## config.mk

```make
export PLATFORM = ihp-sg13g2
export DESIGN_NAME = ex_muldiv_unit_flat
export DESIGN_NICKNAME = d
export VERILOG_FILES = /design/src/rtl/ex_muldiv_unit_if.sv /design/src/rtl/ex_muldiv_unit.sv /design/src/flat_wrapper.sv
export SDC_FILE = /design/constraint.sdc
export NUM_CORES = 1
export LEC_CHECK = 0
export ABC_AREA = 1
export BUFFER_PORTS_ARGS = -buffer_cell sg13g2_buf_4
export CAP_MARGIN = 20
export CORE_ASPECT_RATIO = 1.1
export CORE_MARGIN = 20
export CORE_UTILIZATION = 46
export CTS_BUF_LIST = sg13g2_buf_8
export CTS_CLUSTER_SIZE = 5
export DETAILED_ROUTE_END_ITERATION = 8
export GPL_ROUTABILITY_DRIVEN = 0
export GPL_TIMING_DRIVEN = 0
export PLACE_DENSITY_LB_ADDON = 0.05
export SLEW_MARGIN = 20
export SYNTH_ARGS = -nofsm -noshare
export SYNTH_HDL_FRONTEND = slang
export SYNTH_SLANG_ARGS = --single-unit
```

## constraint.sdc

```tcl
create_clock -name clk -period 8 [get_ports clk]
set_input_delay 0.4 -clock clk [delete_from_list [all_inputs] [get_ports clk]]
set_output_delay 0.4 -clock clk [all_outputs]
set_load 0.02 [all_outputs]
```

## src/rtl/ex_muldiv_unit_if.sv

```systemverilog
// ID/EX-side bundle for the iterative multiply/divide unit.
// master = pipeline/hazard side, slave = ex_muldiv_unit.
interface ex_muldiv_unit_if #(
  parameter int unsigned WIDTH = 32
);
  logic [2:0]       in_op;
  logic [WIDTH-1:0] in_DR1;
  logic [WIDTH-1:0] in_DR2;
  logic             in_flush;
  logic [WIDTH-1:0] out_result;
  logic [WIDTH-1:0] out_hi;
  logic [WIDTH-1:0] out_lo;
  logic             out_busy;
  logic             out_stall;
  logic             out_done;

  modport master (
    output in_op, in_DR1, in_DR2, in_flush,
    input  out_result, out_hi, out_lo, out_busy, out_stall, out_done
  );

  modport slave (
    input  in_op, in_DR1, in_DR2, in_flush,
    output out_result, out_hi, out_lo, out_busy, out_stall, out_done
  );
endinterface

```

## src/rtl/ex_muldiv_unit.sv

```systemverilog
// Iterative MULT/MULTU/DIV/DIVU into HI/LO with MFHI/MFLO reads.
// One iteration per cycle, then a sign-fix cycle that writes HI/LO.
module ex_muldiv_unit #(
  parameter int unsigned WIDTH = 32
) (
  input logic             clk,
  input logic             rst_n,
  ex_muldiv_unit_if.slave bus
);
  localparam int unsigned CntW = $clog2(WIDTH);

  localparam logic [2:0] OpMult  = 3'b001;
  localparam logic [2:0] OpMultu = 3'b010;
  localparam logic [2:0] OpDiv   = 3'b011;
  localparam logic [2:0] OpDivu  = 3'b100;
  localparam logic [2:0] OpMfhi  = 3'b101;
  localparam logic [2:0] OpMflo  = 3'b110;

  typedef enum logic [1:0] {StIdle, StRun, StFix} state_e;

  state_e           state;
  logic [CntW-1:0]  cnt;
  logic [WIDTH-1:0] hiReg, loReg;
  // acc: product high half / partial remainder; qr: multiplier / quotient
  logic [WIDTH-1:0] acc, qr, opnd;
  logic             isDiv, negRes, negRem, busy, done;

  logic             isMulDiv, isSigned, isDivOp, accept;
  logic [WIDTH-1:0] absA, absB;
  logic [WIDTH:0]   mulSum, divTmp, divDiff;
  logic [2*WIDTH-1:0] prodFix;
  logic [WIDTH-1:0] quotFix, remFix;

  always_comb begin
    isMulDiv = bus.in_op inside {OpMult, OpMultu, OpDiv, OpDivu};
    isSigned = (bus.in_op == OpMult) || (bus.in_op == OpDiv);
    isDivOp  = (bus.in_op == OpDiv) || (bus.in_op == OpDivu);
    accept   = (state == StIdle) && isMulDiv && !bus.in_flush;
    absA     = (isSigned && bus.in_DR1[WIDTH-1]) ? -bus.in_DR1 : bus.in_DR1;
    absB     = (isSigned && bus.in_DR2[WIDTH-1]) ? -bus.in_DR2 : bus.in_DR2;
    mulSum   = {1'b0, acc} + {1'b0, (qr[0] ? opnd : {WIDTH{1'b0}})};
    divTmp   = {acc, qr[WIDTH-1]};
    divDiff  = divTmp - {1'b0, opnd};
    prodFix  = negRes ? -{acc, qr} : {acc, qr};
    quotFix  = negRes ? -qr : qr;
    remFix   = negRem ? -acc : acc;
  end

  always_ff @(posedge clk or negedge rst_n) begin
    if (!rst_n) begin
      state  <= StIdle;
      cnt    <= '0;
      hiReg  <= '0;
      loReg  <= '0;
      acc    <= '0;
      qr     <= '0;
      opnd   <= '0;
      isDiv  <= 1'b0;
      negRes <= 1'b0;
      negRem <= 1'b0;
      busy   <= 1'b0;
      done   <= 1'b0;
    end else begin
      done <= 1'b0;
      unique case (state)
        StIdle: begin
          if (accept) begin
            isDiv  <= isDivOp;
            negRes <= isSigned && (bus.in_DR1[WIDTH-1] ^ bus.in_DR2[WIDTH-1]);
            negRem <= isSigned && bus.in_DR1[WIDTH-1];
            acc    <= '0;
            qr     <= isDivOp ? absA : absB;
            opnd   <= isDivOp ? absB : absA;
            cnt    <= '0;
            busy   <= 1'b1;
            state  <= StRun;
          end
        end
        StRun: begin
          if (bus.in_flush) begin
            busy  <= 1'b0;
            state <= StIdle;
          end else begin
            if (isDiv) begin
              // Restoring step: keep the subtraction only if it did not borrow
              if (!divDiff[WIDTH]) begin
                acc <= divDiff[WIDTH-1:0];
                qr  <= {qr[WIDTH-2:0], 1'b1};
              end else begin
                acc <= divTmp[WIDTH-1:0];
                qr  <= {qr[WIDTH-2:0], 1'b0};
              end
            end else begin
              acc <= mulSum[WIDTH:1];
              qr  <= {mulSum[0], qr[WIDTH-1:1]};
            end
            cnt <= cnt + 1'b1;
            if (cnt == CntW'(WIDTH - 1)) begin
              state <= StFix;
            end
          end
        end
        StFix: begin
          busy  <= 1'b0;
          state <= StIdle;
          if (!bus.in_flush) begin
            done <= 1'b1;
            if (isDiv) begin
              // Divide by zero: quotient all ones, remainder is the raw dividend
              loReg <= (opnd == '0) ? {WIDTH{1'b1}} : quotFix;
              hiReg <= remFix;
            end else begin
              hiReg <= prodFix[2*WIDTH-1:WIDTH];
              loReg <= prodFix[WIDTH-1:0];
            end
          end
        end
        default: state <= StIdle;
      endcase
    end
  end

  always_comb begin
    bus.out_hi    = hiReg;
    bus.out_lo    = loReg;
    bus.out_busy  = busy;
    bus.out_done  = done;
    bus.out_stall = busy | (isMulDiv & busy);
    case (bus.in_op)
      OpMfhi:  bus.out_result = hiReg;
      OpMflo:  bus.out_result = loReg;
      default: bus.out_result = '0;
    endcase
  end
endmodule

```

## src/flat_wrapper.sv

```systemverilog
// flat-port wrapper written by rule: the top's interface ports become plain ports
module ex_muldiv_unit_flat 
#(
  parameter int unsigned WIDTH = 32
)
  (clk, rst_n, bus_in_op, bus_in_DR1, bus_in_DR2, bus_in_flush, bus_out_result, bus_out_hi, bus_out_lo, bus_out_busy, bus_out_stall, bus_out_done);
  ex_muldiv_unit_if #(.WIDTH(WIDTH)) bus_i ();
  input logic clk;
  input logic rst_n;
  input wire logic [$bits(bus_i.in_op)-1:0] bus_in_op;
  input wire logic [$bits(bus_i.in_DR1)-1:0] bus_in_DR1;
  input wire logic [$bits(bus_i.in_DR2)-1:0] bus_in_DR2;
  input wire logic [$bits(bus_i.in_flush)-1:0] bus_in_flush;
  output wire logic [$bits(bus_i.out_result)-1:0] bus_out_result;
  output wire logic [$bits(bus_i.out_hi)-1:0] bus_out_hi;
  output wire logic [$bits(bus_i.out_lo)-1:0] bus_out_lo;
  output wire logic [$bits(bus_i.out_busy)-1:0] bus_out_busy;
  output wire logic [$bits(bus_i.out_stall)-1:0] bus_out_stall;
  output wire logic [$bits(bus_i.out_done)-1:0] bus_out_done;
  assign bus_i.in_op = bus_in_op;
  assign bus_i.in_DR1 = bus_in_DR1;
  assign bus_i.in_DR2 = bus_in_DR2;
  assign bus_i.in_flush = bus_in_flush;
  assign bus_out_result = bus_i.out_result;
  assign bus_out_hi = bus_i.out_hi;
  assign bus_out_lo = bus_i.out_lo;
  assign bus_out_busy = bus_i.out_busy;
  assign bus_out_stall = bus_i.out_stall;
  assign bus_out_done = bus_i.out_done;
  ex_muldiv_unit #(.WIDTH(WIDTH)) u_core (.clk(clk), .rst_n(rst_n), .bus(bus_i));
endmodule
```

* After elaboration in Yosys (flattened, before gate mapping)
Cells that the tools add are included.
Storage, ports and cells: input port bits 70, logic and storage cells 89, output and inout bits 99, flip-flop bits (word level) 172
Operators by class: equality and inequality tests 13, reduce and logical (&&, ||, !) cells 18, add/subtract/negate cells 8, bitwise gates (word level) 4, muxes and demuxes 34
Operator list (number):
- $mux W32 | 17
- $pmux W32 S2 | 3
- $neg A32 Y32 | 4
- $mux W64 | 1
- $neg A64 Y64 | 1
- $add A32 B32 Y33 | 1
- $sub A33 B32 Y33 | 1
- $logic_not A32 Y1 | 1
- $mux W5 | 2
- $pmux W5 S2 | 1
- $eq A3 B3 Y1 const B | 3
- $eq A3 B2 Y1 const B | 2
- $mux W2 | 3
- $reduce_and A2 Y1 | 3
- $reduce_and A3 Y1 | 2
- $add A5 B1 Y5 const B | 1
- $eq A5 B5 Y1 const B | 1
- $logic_and A1 B1 Y1 | 5
- $mux W1 | 5
- $ne A2 B2 Y1 const B | 2
- $pmux W2 S2 | 1
- $reduce_bool A4 Y1 | 1
- $eq A3 B1 Y1 const B | 1
- $ne A3 B2 Y1 const B | 1
- 13 further kinds | 14

* Longest topological paths before layout
Gate-level depths: netlist (run 1).
depth after elaboration 7, gate-level depth with buffers 46

* Worst setup path after synthesis (run 1)
Ideal clock, no wire load.
kind reg2reg, from register u_core.qr[0], to register u_core.hiReg[23], in the netlist u_core.bus.out_hi[23], library setup time 122 ps, period minus slack after synthesis 3282 ps, arrival 3160 ps, slack 4718 ps, data required time 7878 ps, cell stages (with the launch flop) 47, path buffers 2, cell sequence dfrbpq_1 -> buf_16 -> inv_16 -> nand4_1 -> nor2_2 -> nand2_2 -> nor2_2 -> nand3_1 -> nor2_2 -> nand2_2 -> nor2_2 -> nand3_1 -> nor2_2 -> nand2_2 -> nor2_2 -> nand2_2 -> nor2_2 -> inv_2 -> [11 not listed] -> nand2_2 -> nor2_2 -> inv_2 -> nor2_2 -> nand2_2 -> nor2_2 -> nor2b_2 -> buf_8 -> a21oi_2 -> nand2_2 -> a21oi_2 -> nand2_2 -> inv_4 -> o21ai_1 -> inv_2 -> a21oi_2 -> nand2b_1 -> a21oi_2
On the way: word-level cells in the longest chain between the ends 3
RTL lines:
- start, declared | RTL line ex_muldiv_unit.sv:25 | logic [WIDTH-1:0] acc, qr, opnd;
- start signal, assigned | RTL line ex_muldiv_unit.sv:72 | qr <= isDivOp ? absA : absB;
- start signal, assigned | RTL line ex_muldiv_unit.sv:88 | qr <= {qr[WIDTH-2:0], 1'b1};
- start signal, assigned | RTL line ex_muldiv_unit.sv:91 | qr <= {qr[WIDTH-2:0], 1'b0};
- $neg A64 Y64 | RTL line ex_muldiv_unit.sv:44 | prodFix = negRes ? -{acc, qr} : {acc, qr};
- $mux W64 | RTL line ex_muldiv_unit.sv:44
- $mux W32 | RTL line ex_muldiv_unit.sv:108 | if (isDiv) begin
- end signal, assigned | RTL line ex_muldiv_unit.sv:111 | hiReg <= remFix;
- end signal, assigned | RTL line ex_muldiv_unit.sv:113 | hiReg <= prodFix[2*WIDTH-1:WIDTH];
- end, declared | RTL line ex_muldiv_unit.sv:23 | logic [WIDTH-1:0] hiReg, loReg;
No other way between the ends. A chain may end at the register's enable or synchronous reset.

* Final worst setup path (run 1)
from register u_core.qr[0], to register u_core.hiReg[26], in the netlist u_core.bus.out_hi[26]
The elaborated chain is that of the path after synthesis.

==> impl_metrics.py, run 1 <==
metrics = {
    "clock_network": {
        "cts_tree": "done",
        "hold_buffers": 0,
        "postCtsSetupRepairBufs": 0,
        "clkSinkCount": 172,
        "cts_buffers": 49,
        "ctsRootBufferMaster": "buf_8",
        "htreeDepth": 5,
        "clock_latency_ns": 0.31,
        "cts_resized": 0,
        "clockBufferDepth": 3,
        "path_clk_slew_ns": 0.04,
    },
    "pwr": {
        "p_per_area_nw_per_um2": 162,
        "p_leak_nw": 1640,
        "power_mw": 4.87,
        "ir_drop_mv": 5.82,
    },
    "critical_path": {
        "setup.worst_path.start_class": "flop",
        "timing.rr.end": "u_core.bus.out_hi[26]$_DFFE_PN0P_",
        "slowest_delay_ns": 0.25,
        "endpoint_kind": "flop",
        "cp_max_fo": 8,
        "r2r_cells": 44,
        "slowest_stage": "buf_1",
        "worst_path_most_repeated_cell": "nor2_2",
        "crit_start": "u_core.qr[0]$_DFFE_PN0P_",
        "required_ns": 8.18,
        "r2r_start": "u_core.qr[0]$_DFFE_PN0P_",
        "path_class": "flop to flop",
        "cp_data_arrival_time_ns": 4.57,
        "reg2reg_setup_slack_ns": 3.61,
    },
    "global_route": {
        "grt_pass1_wl_um": 115000,
        "grt-busiest-layer": "Metal2",
        "grt_max_degree": 17,
        "grt_use_metal4_pct": 0.659,
        "antenna_found_initial": 0,
        "grt.total_usage_pct": 13.6,
        "grtUsagemetal2_pct": 32.8,
        "grt_overflow": 0,
        "use_metal3_pct": 22.2,
        "first_global_vias": 15176,
    },
    "floorplanning": {
        "nWellTaps": 0,
        "die-height_um": 287,
        "core-area_um2": 54200,
        "io_pins": 169,
        "start_util_pct": 47.0,
        "rows": 64,
        "dieArea_um2": 75900,
        "die_x_um": 265,
    },
    "timing": {
        "worst_slack_ns": 3.61,
        "rsz0062_at_grt": "false",
        "setup_violations": 0,
        "period_share_pct": 54.9,
        "drv_fanout": 1,
        "fin_crit_ns": 4.39,
        "maxSlewViolCount": 0,
        "worstMarginPinSlew_ns": 0.411,
        "clock.fmax_mhz": 228,
        "timing.slew.headroom_pct": 83.6,
        "finalHoldViolCount": 0,
        "finClkSkew_ns": 0.00927,
        "finalSetupTns_ns": 0,
    },
    "layout": {
        "syn_to_final_growth_pct": 18.1,
        "antenna_cells": 0,
        "fillers": 3297,
        "fin_cells": 2476,
        "drive_gt1_share_pct": 12.4,
        "finalNetCount": 2536,
        "fin_util_pct": 55.5,
    },
    "routing": {
        "post_drt_wl_per_cell_um": 32.1,
        "wl_metal2_um": 38300,
        "viasPerCell": 6.40,
        "drtIter0Drc": 1113,
        "ant_nets": 0,
        "drc": 0,
        "dr.pass1.iters": 5,
        "wl_metal3_um": 36300,
        "finalWirelength_um": 79500,
        "num_vias": 15858,
        "metal4_length_um": 4840,
    },
    "logic_synthesis": {
        "synth_area_per_cell_um2": 12.1,
        "ys_warn_count": 1,
        "synth_ff_type": "dfrbpq_1",
        "synth.distinct_cells": 34,
        "syn_nets": 2185,
        "ys_ff_latch": 172,
        "synth-seq-area-share_pct": 33.0,
        "synthCells": 2115,
        "syn_area_um2": 25500,
    },
    "flow_run": {
        "cap_violations": 0,
    },
    "status": {
        "status": "finished with violations",
        "violations": "fanout limit",
    },
    "hold_path": {
        "hold_path.class": "flop to flop",
        "hold_path_depth": 2,
        "hp-start": "u_core.acc[26]$_DFFE_PN0P_",
        "min_to": "u_core.acc[26]$_DFFE_PN0P_",
    },
    "place": {
        "port_buffers": 167,
        "place_hpwl_um": 66500,
        "place_ws_ns": 3.70,
        "place_inst": 2415,
    },
}
per-layer routing:
metal	vias up	part of all wire (%)
Metal1	7762	-
Metal2	7509	48
Metal3	583	46
Metal4	4	6.1
Metal5	-	0.034
report_power, final:
part           total [mW]  switching, mW  internal (mW)
Sequential           1.55         0.0714           1.48
Clock               0.744          0.289          0.454
Combinational        2.58           1.70          0.873
kinds of logic after synthesis:
logic type / share of synthesized area (%)
AOI/OAI and AO/OA: 18.9
xor gates and xnor gates: 8.54
buffers and inverters: 11.1
DFF: 33.0
and+or+nand+nor: 28.4
final cells by class:
| class | count | area [um^2] | share of cell area (%) |
|---|---|---|---|
| multi-input cells | 1543 | 14200 | 47.3 |
| clock inverters | 12 | 65.3 | 0.217 |
| plain buffers | 174 | 1550 | 5.13 |
| repair buffers | 300 | 3390 | 11.3 |
| clock buffers | 49 | 1160 | 3.84 |
| flip-flops and latches | 172 | 8430 | 28.0 |
| inverters | 226 | 1300 | 4.30 |
layout by cell type, fill, tap and decap left out:
| master | n |
|---|---|
| a21o_1 | 5 |
| a21oi_1 | 183 |
| a21oi_2 | 6 |
| a221oi_1 | 4 |
| a22oi_1 | 98 |
| and2_1 | 2 |
| and3_1 | 5 |
| buf_1 | 277 |
| buf_16 | 1 |
| buf_2 | 12 |
| buf_4 | 173 |
| buf_8 | 60 |
| dfrbpq_1 | 172 |
| inv_1 | 221 |
| inv_16 | 1 |
| inv_2 | 14 |
| inv_4 | 2 |
| nand2_1 | 354 |
| nand2_2 | 15 |
| nand2b_1 | 28 |
| nand3_1 | 131 |
| nand3b_1 | 18 |
| nand4_1 | 7 |
| nor2_1 | 205 |
| nor2_2 | 20 |
| nor2b_1 | 39 |
| nor2b_2 | 1 |
| nor3_1 | 48 |
| nor4_1 | 11 |
| o21ai_1 | 208 |
| or2_1 | 4 |
| or2_2 | 1 |
| xnor2_1 | 119 |
| xor2_1 | 31 |
worst max-delay path, delay by kind of cell, from the launching register on:
family                 cells  cell delay [ns]
XOR/XNOR                   1             0.20
AND/OR/NAND/NOR           29             2.56
buffers and inverters      9             0.71
AO/OA/AOI/OAI              5             0.59
flip-flops                 1             0.20
synth_stat cells, types with 7 or more instances:
cell type	number	area share, %
nor2b_1	39	1.4
nor2_2	20	0.85
buf_1	144	4.1
nand3b_1	18	0.90
nand3_1	131	4.7
xnor2_1	119	6.8
inv_2	14	0.40
buf_8	11	1.0
o21ai_1	208	7.4
nor2_1	205	5.8
dfrbpq_1	172	33
xor2_1	31	1.8
nand2b_1	28	1.0
nand2_2	15	0.64
nand4_1	7	0.30
nand2_1	354	10
buf_2	12	0.43
nor4_1	11	0.47
inv_1	209	4.5
nor3_1	48	1.7
a21oi_1	183	6.5
a22oi_1	98	4.2
registers in the layout, indices dropped and copies added, names as in the netlist:
| name | cells |
|---|---|
| u_core.acc | 32 |
| u_core.bus.out_hi | 32 |
| u_core.bus.out_lo | 32 |
| u_core.opnd | 32 |
| u_core.qr | 32 |
| u_core.cnt | 5 |
| u_core.state | 2 |
| u_core.bus.out_busy | 1 |
| u_core.bus.out_done | 1 |
| u_core.isDiv | 1 |
| u_core.negRem | 1 |
| u_core.negRes | 1 |
worst max-delay path by stage:
stage	to	slack (ns)	cells past startpoint
finish	u_core.bus.out_hi[26]$_DFFE_PN0P_	3.61	44
global route	u_core.bus.out_hi[26]$_DFFE_PN0P_	3.27	44
CTS	u_core.bus.out_hi[26]$_DFFE_PN0P_	3.68	44
detailed placement	u_core.bus.out_hi[26]$_DFFE_PN0P_	3.70	44
global placement	u_core.bus.out_hi[26]$_DFFE_PN0P_	3.99	43
floorplan	u_core.bus.out_hi[23]$_DFFE_PN0P_	4.72	46
metrics by stage:
| stage | hold WS, ns | cell area (um^2) |
|---|---|---|
| 2_1_floorplan | 0.268 | 25500 |
| 3_3_place_gp | 0.283 | 27900 |
| 3_5_place_dp | 0.283 | 28900 |
| 4_1_cts | 0.288 | 30100 |
| 5_1_grt | 0.299 | 30100 |
| 6_report | 0.297 | 30100 |
(Power assumes the default switching activity.)
==> run 2: changes to the inputs <==
==> constraint.sdc (replaced) <==
create_clock -name clk -period 4.1 [get_ports clk]
set_input_delay 0.205 -clock clk [delete_from_list [all_inputs] [get_ports clk]]
set_output_delay 0.205 -clock clk [all_outputs]
set_load 0.02 [all_outputs]
==> impl_metrics.py, run 2 (synthesis results as in run 1) <==
metrics = {
    "critical_path": {
        "endpoint_kind": "flop",
        "cp_data_arrival_time_ns": 4.08,
        "slowest_delay_ns": 0.21,
        "required_ns": 4.29,
        "r2r_cells": 46,
        "slowest_stage": "dfrbpq_2",
        "worst_path_most_repeated_cell": "nor2_2",
        "path_class": "flop to flop",
        "cp_max_fo": 8,
        "setup.worst_path.start_class": "flop",
    },
    "timing": {
        "period_share_pct": 94.9,
        "clock.fmax_mhz": 257,
        "setup_violations": 0,
        "timing.slew.headroom_pct": 84.2,
        "worst_slack_ns": 0.210,
        "fin_crit_ns": 3.89,
        "finClkSkew_ns": 0.0109,
        "finalHoldViolCount": 0,
        "drv_fanout": 1,
        "maxSlewViolCount": 0,
        "finalSetupTns_ns": 0,
        "worstMarginPinSlew_ns": 0.397,
    },
    "flow_run": {
        "cap_violations": 0,
    },
    "routing": {
        "drc": 0,
        "post_drt_wl_per_cell_um": 31.9,
        "dr.pass1.iters": 4,
        "metal4_length_um": 5220,
        "drtIter0Drc": 1087,
        "num_vias": 15983,
        "wl_metal3_um": 36400,
        "finalWirelength_um": 80200,
        "wl_metal2_um": 38600,
        "ant_nets": 0,
        "viasPerCell": 6.36,
    },
    "place": {
        "port_buffers": 167,
        "place_hpwl_um": 66500,
        "place_ws_ns": -0.200,
    },
    "layout": {
        "drive_gt1_share_pct": 12.7,
        "final_cell_mix": "nand2_1 (350), buf_1 (311), inv_1 (221), o21ai_1 (208), nor2_1 (204)",
        "finalNetCount": 2574,
        "fillers": 3278,
        "antenna_cells": 0,
        "layout_commonest_cell": "nand2_1",
        "syn_to_final_growth_pct": 19.4,
    },
    "floorplanning": {
        "die_x_um": 265,
        "start_util_pct": 47.0,
        "nWellTaps": 0,
        "die-height_um": 287,
        "io_pins": 169,
        "core-area_um2": 54200,
        "rows": 64,
        "dieArea_um2": 75900,
    },
    "global_route": {
        "antenna_found_initial": 0,
        "grt_pass1_wl_um": 115000,
        "grt_overflow": 0,
        "grt_max_degree": 17,
        "first_global_vias": 15186,
        "grt.total_usage_pct": 13.6,
    },
    "clock_network": {
        "path_clk_slew_ns": 0.03,
        "clockBufferDepth": 3,
        "ctsRootBufferMaster": "buf_8",
        "cts_buffers": 49,
        "clkSinkCount": 172,
        "cts_tree": "done",
        "clock_latency_ns": 0.31,
        "htreeDepth": 5,
    },
    "status": {
        "violations": "fanout limit",
        "status": "finished with violations",
    },
    "pwr": {
        "p_per_area_nw_per_um2": 316,
        "p_leak_nw": 1630,
        "ir_drop_mv": 15.8,
        "power_mw": 9.61,
    },
    "hold_path": {
        "hold_path_depth": 3,
        "hold_path.class": "input port to flop",
    },
}
-- run 2: cell count changes in the layout (fill, tap and decap cells not counted), sizes merged --
cell,change
buf,+38
-- run 2: stage by stage --
step,cell area [um^2],hold WS (ns),std cells,utilization [%]
after CTS,30100,0.0927,2478,55.6
after detailed placement,28900,0.283,2415,53.3
after global routing,30400,0.104,2514,56.1
after global placement,27900,0.283,2282,51.5
final,30400,0.113,2514,56.1
after floorplan,25500,0.268,2115,-
-- run 2: timing repair --
action,in CTS,in global routing
hold buffers,0,0
gates resized for setup,3,19
pin swaps,2,18
setup endpoints to repair,21,48
setup buffers,2,39
-- run 2: final timing paths --
path	slack [ns]	to	startpoint
min in group asynchronous	0.50	u_core.bus.out_hi[22]$_DFFE_PN0P_	rst_n
setup reg to reg	0.21	u_core.bus.out_hi[9]$_DFFE_PN0P_	u_core.qr[0]$_DFFE_PN0P_
hold / removal	0.11	u_core.opnd[31]$_DFFE_PN0P_	bus_in_DR1[31]
hold reg to reg	0.30	u_core.acc[26]$_DFFE_PN0P_	u_core.acc[26]$_DFFE_PN0P_
max in group asynchronous	2.73	u_core.cnt[1]$_DFFE_PN0P_	rst_n
setup / recovery	0.21	u_core.bus.out_hi[9]$_DFFE_PN0P_	u_core.qr[0]$_DFFE_PN0P_
-- run 2: routing by layer --
| layer | up-vias | global-route usage [%] | share of wire [%] |
|---|---|---|---|
| Metal5 | - | 0 | 0.066 |
| Metal1 | 7841 | - | - |
| Metal2 | 7557 | 32.8 | 48 |
| Metal3 | 579 | 22.2 | 45 |
| Metal4 | 6 | 0.659 | 6.5 |
-- run 2: cell type report --
cell class / instances / area [um^2] / share of cell area, %
buffer: 171 / 1470 / 4.83
clock inverter: 12 / 65.3 / 0.215
clock buffer: 49 / 1160 / 3.80
timing repair buffer: 341 / 3750 / 12.3
inverter: 226 / 1300 / 4.26
sequential: 172 / 8430 / 27.7
multi-input combinational: 1543 / 14300 / 46.9
-- run 2: power by group --
group | total (mW) | switching, mW | internal [mW]
logic | 5.13 | 3.36 | 1.77
registers | 3.03 | 0.147 | 2.88
clock network | 1.46 | 0.571 | 0.885
total | 9.61 | 4.07 | 5.54
-- run 2: critical path: cells and delay by family, from the launching register on --
kind	cells	cell delay, ns
AOI/OAI and AO/OA	2	0.16
xor gates and xnor gates	1	0.11
buffers and inverters	14	0.85
DFF	1	0.21
and+or+nand+nor	29	2.44
==> run 3: changes to the inputs <==
--- a/config.mk
+++ b/config.mk
@@ -11,11 +11,9 @@
 export CORE_ASPECT_RATIO = 1.1
 export CORE_MARGIN = 20
 export CORE_UTILIZATION = 46
-export CTS_BUF_LIST = sg13g2_buf_8
 export CTS_CLUSTER_SIZE = 5
 export DETAILED_ROUTE_END_ITERATION = 8
 export GPL_ROUTABILITY_DRIVEN = 0
-export GPL_TIMING_DRIVEN = 0
 export PLACE_DENSITY_LB_ADDON = 0.05
 export SLEW_MARGIN = 20
 export SYNTH_ARGS = -nofsm -noshare
==> impl_metrics.py, run 3 (synthesis results as in run 1) <==
metrics = {
    "status": {
        "status": "finished with violations",
        "violations": "fanout limit",
    },
    "routing": {
        "ant_nets": 0,
        "finalWirelength_um": 73500,
        "drc": 0,
        "viasPerCell": 6.45,
        "num_vias": 15138,
        "drtIter0Drc": 947,
        "post_drt_wl_per_cell_um": 31.3,
        "dr.pass1.iters": 4,
    },
    "clock_network": {
        "clkSinkCount": 172,
        "htreeDepth": 5,
        "clock_latency_ns": 0.38,
        "path_clk_slew_ns": 0.03,
        "cts_buffers": 49,
        "clockBufferDepth": 3,
        "cts_tree": "done",
        "ctsRootBufferMaster": "buf_8",
    },
    "global_route": {
        "first_global_vias": 14753,
        "grt_overflow": 0,
        "grt.total_usage_pct": 12.6,
        "grt_pass1_wl_um": 108000,
        "antenna_found_initial": 0,
        "grt_max_degree": 17,
    },
    "timing": {
        "finClkSkew_ns": 0.0136,
        "finalHoldViolCount": 0,
        "clock.fmax_mhz": 263,
        "fin_crit_ns": 3.80,
        "setup_violations": 0,
        "whs_ns": 0.0520,
        "worstMarginPinSlew_ns": 0.685,
        "period_share_pct": 92.6,
        "finalSetupTns_ns": 0,
        "maxSlewViolCount": 0,
        "timing.slew.headroom_pct": 72.7,
        "drv_fanout": 1,
    },
    "floorplanning": {
        "core-area_um2": 54200,
        "io_pins": 169,
        "die-height_um": 287,
        "nWellTaps": 0,
        "rows": 64,
        "dieArea_um2": 75900,
        "die_x_um": 265,
        "start_util_pct": 47.0,
    },
    "hold_path": {
        "hold_path.class": "input port to flop",
    },
    "critical_path": {
        "crit_family": "simple AND/OR/NAND/NOR gates",
        "cp_data_arrival_time_ns": 4.05,
        "cp_max_fo": 6,
        "path_buf_inv": 6,
        "slowest_stage": "dfrbpq_1",
        "setup.worst_path.start_class": "flop",
        "reg2reg_setup_slack_ns": 0.30,
        "worst_path_most_repeated_cell": "nor2_2",
        "endpoint_kind": "flop",
        "path_class": "flop to flop",
        "slowest_delay_ns": 0.21,
        "required_ns": 4.35,
    },
    "place": {
        "place_hpwl_um": 61000,
        "port_buffers": 168,
    },
    "pwr": {
        "ir_drop_mv": 9.59,
        "power_mw": 9.30,
        "p_leak_nw": 1690,
        "p_per_area_nw_per_um2": 318,
    },
    "layout": {
        "syn_to_final_growth_pct": 14.8,
        "layout_commonest_cell": "nand2_1",
        "finalNetCount": 2406,
        "antenna_cells": 0,
        "final_cell_mix": "nand2_1 (354), inv_1 (221), o21ai_1 (208), nor2_1 (205), a21oi_1 (182)",
        "drive_gt1_share_pct": 12.1,
        "fillers": 3306,
    },
    "flow_run": {
        "cap_violations": 0,
    },
}
## run 3: changes by cell type in the layout (fill, tap and decap cells not counted), sizes merged
cell         change
buf            -170
dlygate4sd3      +2
## run 3: final timing paths
path                                             from                           endpoint  cells after the start
setup / recovery             u_core.qr[1]$_DFFE_PN0P_  u_core.bus.out_hi[25]$_DFFE_PN0P_                     42
hold / removal                         bus_in_DR1[31]        u_core.opnd[31]$_DFFE_PN0P_                      3
setup reg to reg             u_core.qr[1]$_DFFE_PN0P_  u_core.bus.out_hi[25]$_DFFE_PN0P_                     42
hold reg to reg            u_core.acc[26]$_DFFE_PN0P_         u_core.acc[26]$_DFFE_PN0P_                      2
max in group asynchronous                       rst_n          u_core.acc[7]$_DFFE_PN0P_                      6
min in group asynchronous                       rst_n        u_core.opnd[28]$_DFFE_PN0P_                      2
## run 3: power by group
part / switching (mW) / internal, mW
sequential: 0.444 / 2.89
combinational: 2.72 / 1.47
clock: 0.605 / 1.17
## run 3: layout make-up
cell class,instances,area [um^2],area share [%]
Timing Repair Buffer,344,3740,12.8
Clock buffer,49,1500,5.14
Sequential cell,172,8430,28.8
Inverter,226,1300,4.42
Multi-Input combinational cell,1543,14200,48.6
Clock inverter,12,65.3,0.223
## run 3: stage by stage
step / setup slack (ns) / cells / cell area [um^2] / util [%]
6_report: 0.301 / 2346 / 29300 / 54.0
5_1_grt: -0.0227 / 2346 / 29300 / 54.0
4_1_cts: 0.332 / 2342 / 29200 / 53.9
3_5_place_dp: 0.253 / 2281 / 27600 / 51.0
3_3_place_gp: 0.271 / 2281 / 27600 / 51.0
2_1_floorplan: 0.818 / 2115 / 25500 / -
## run 3: layer usage
layer	up-vias	routed length [um]	global-route usage (%)
Metal5	-	72	0
Metal1	7484	-	-
Metal2	7187	36600	30.7
Metal3	460	33100	20.5
Metal4	7	3670	0.459
## run 3: what timing repair did
item                                    in CTS  in global routing
hold endpoints to repair                     0                  2
resized for setup                            0                  6
hold buffers                                 0                  2
endpoints found under the setup margin       0                 17
setup buffers                                0                  2
## run 3: worst reg2reg max path, delay by kind of cell (launching register included)
kind	cells	stage delay (ns)
DFF	1	0.21
xor gates and xnor gates	1	0.12
AOI/OAI and AO/OA	4	0.37
buffers and inverters	6	0.29
and+or+nand+nor	31	2.64
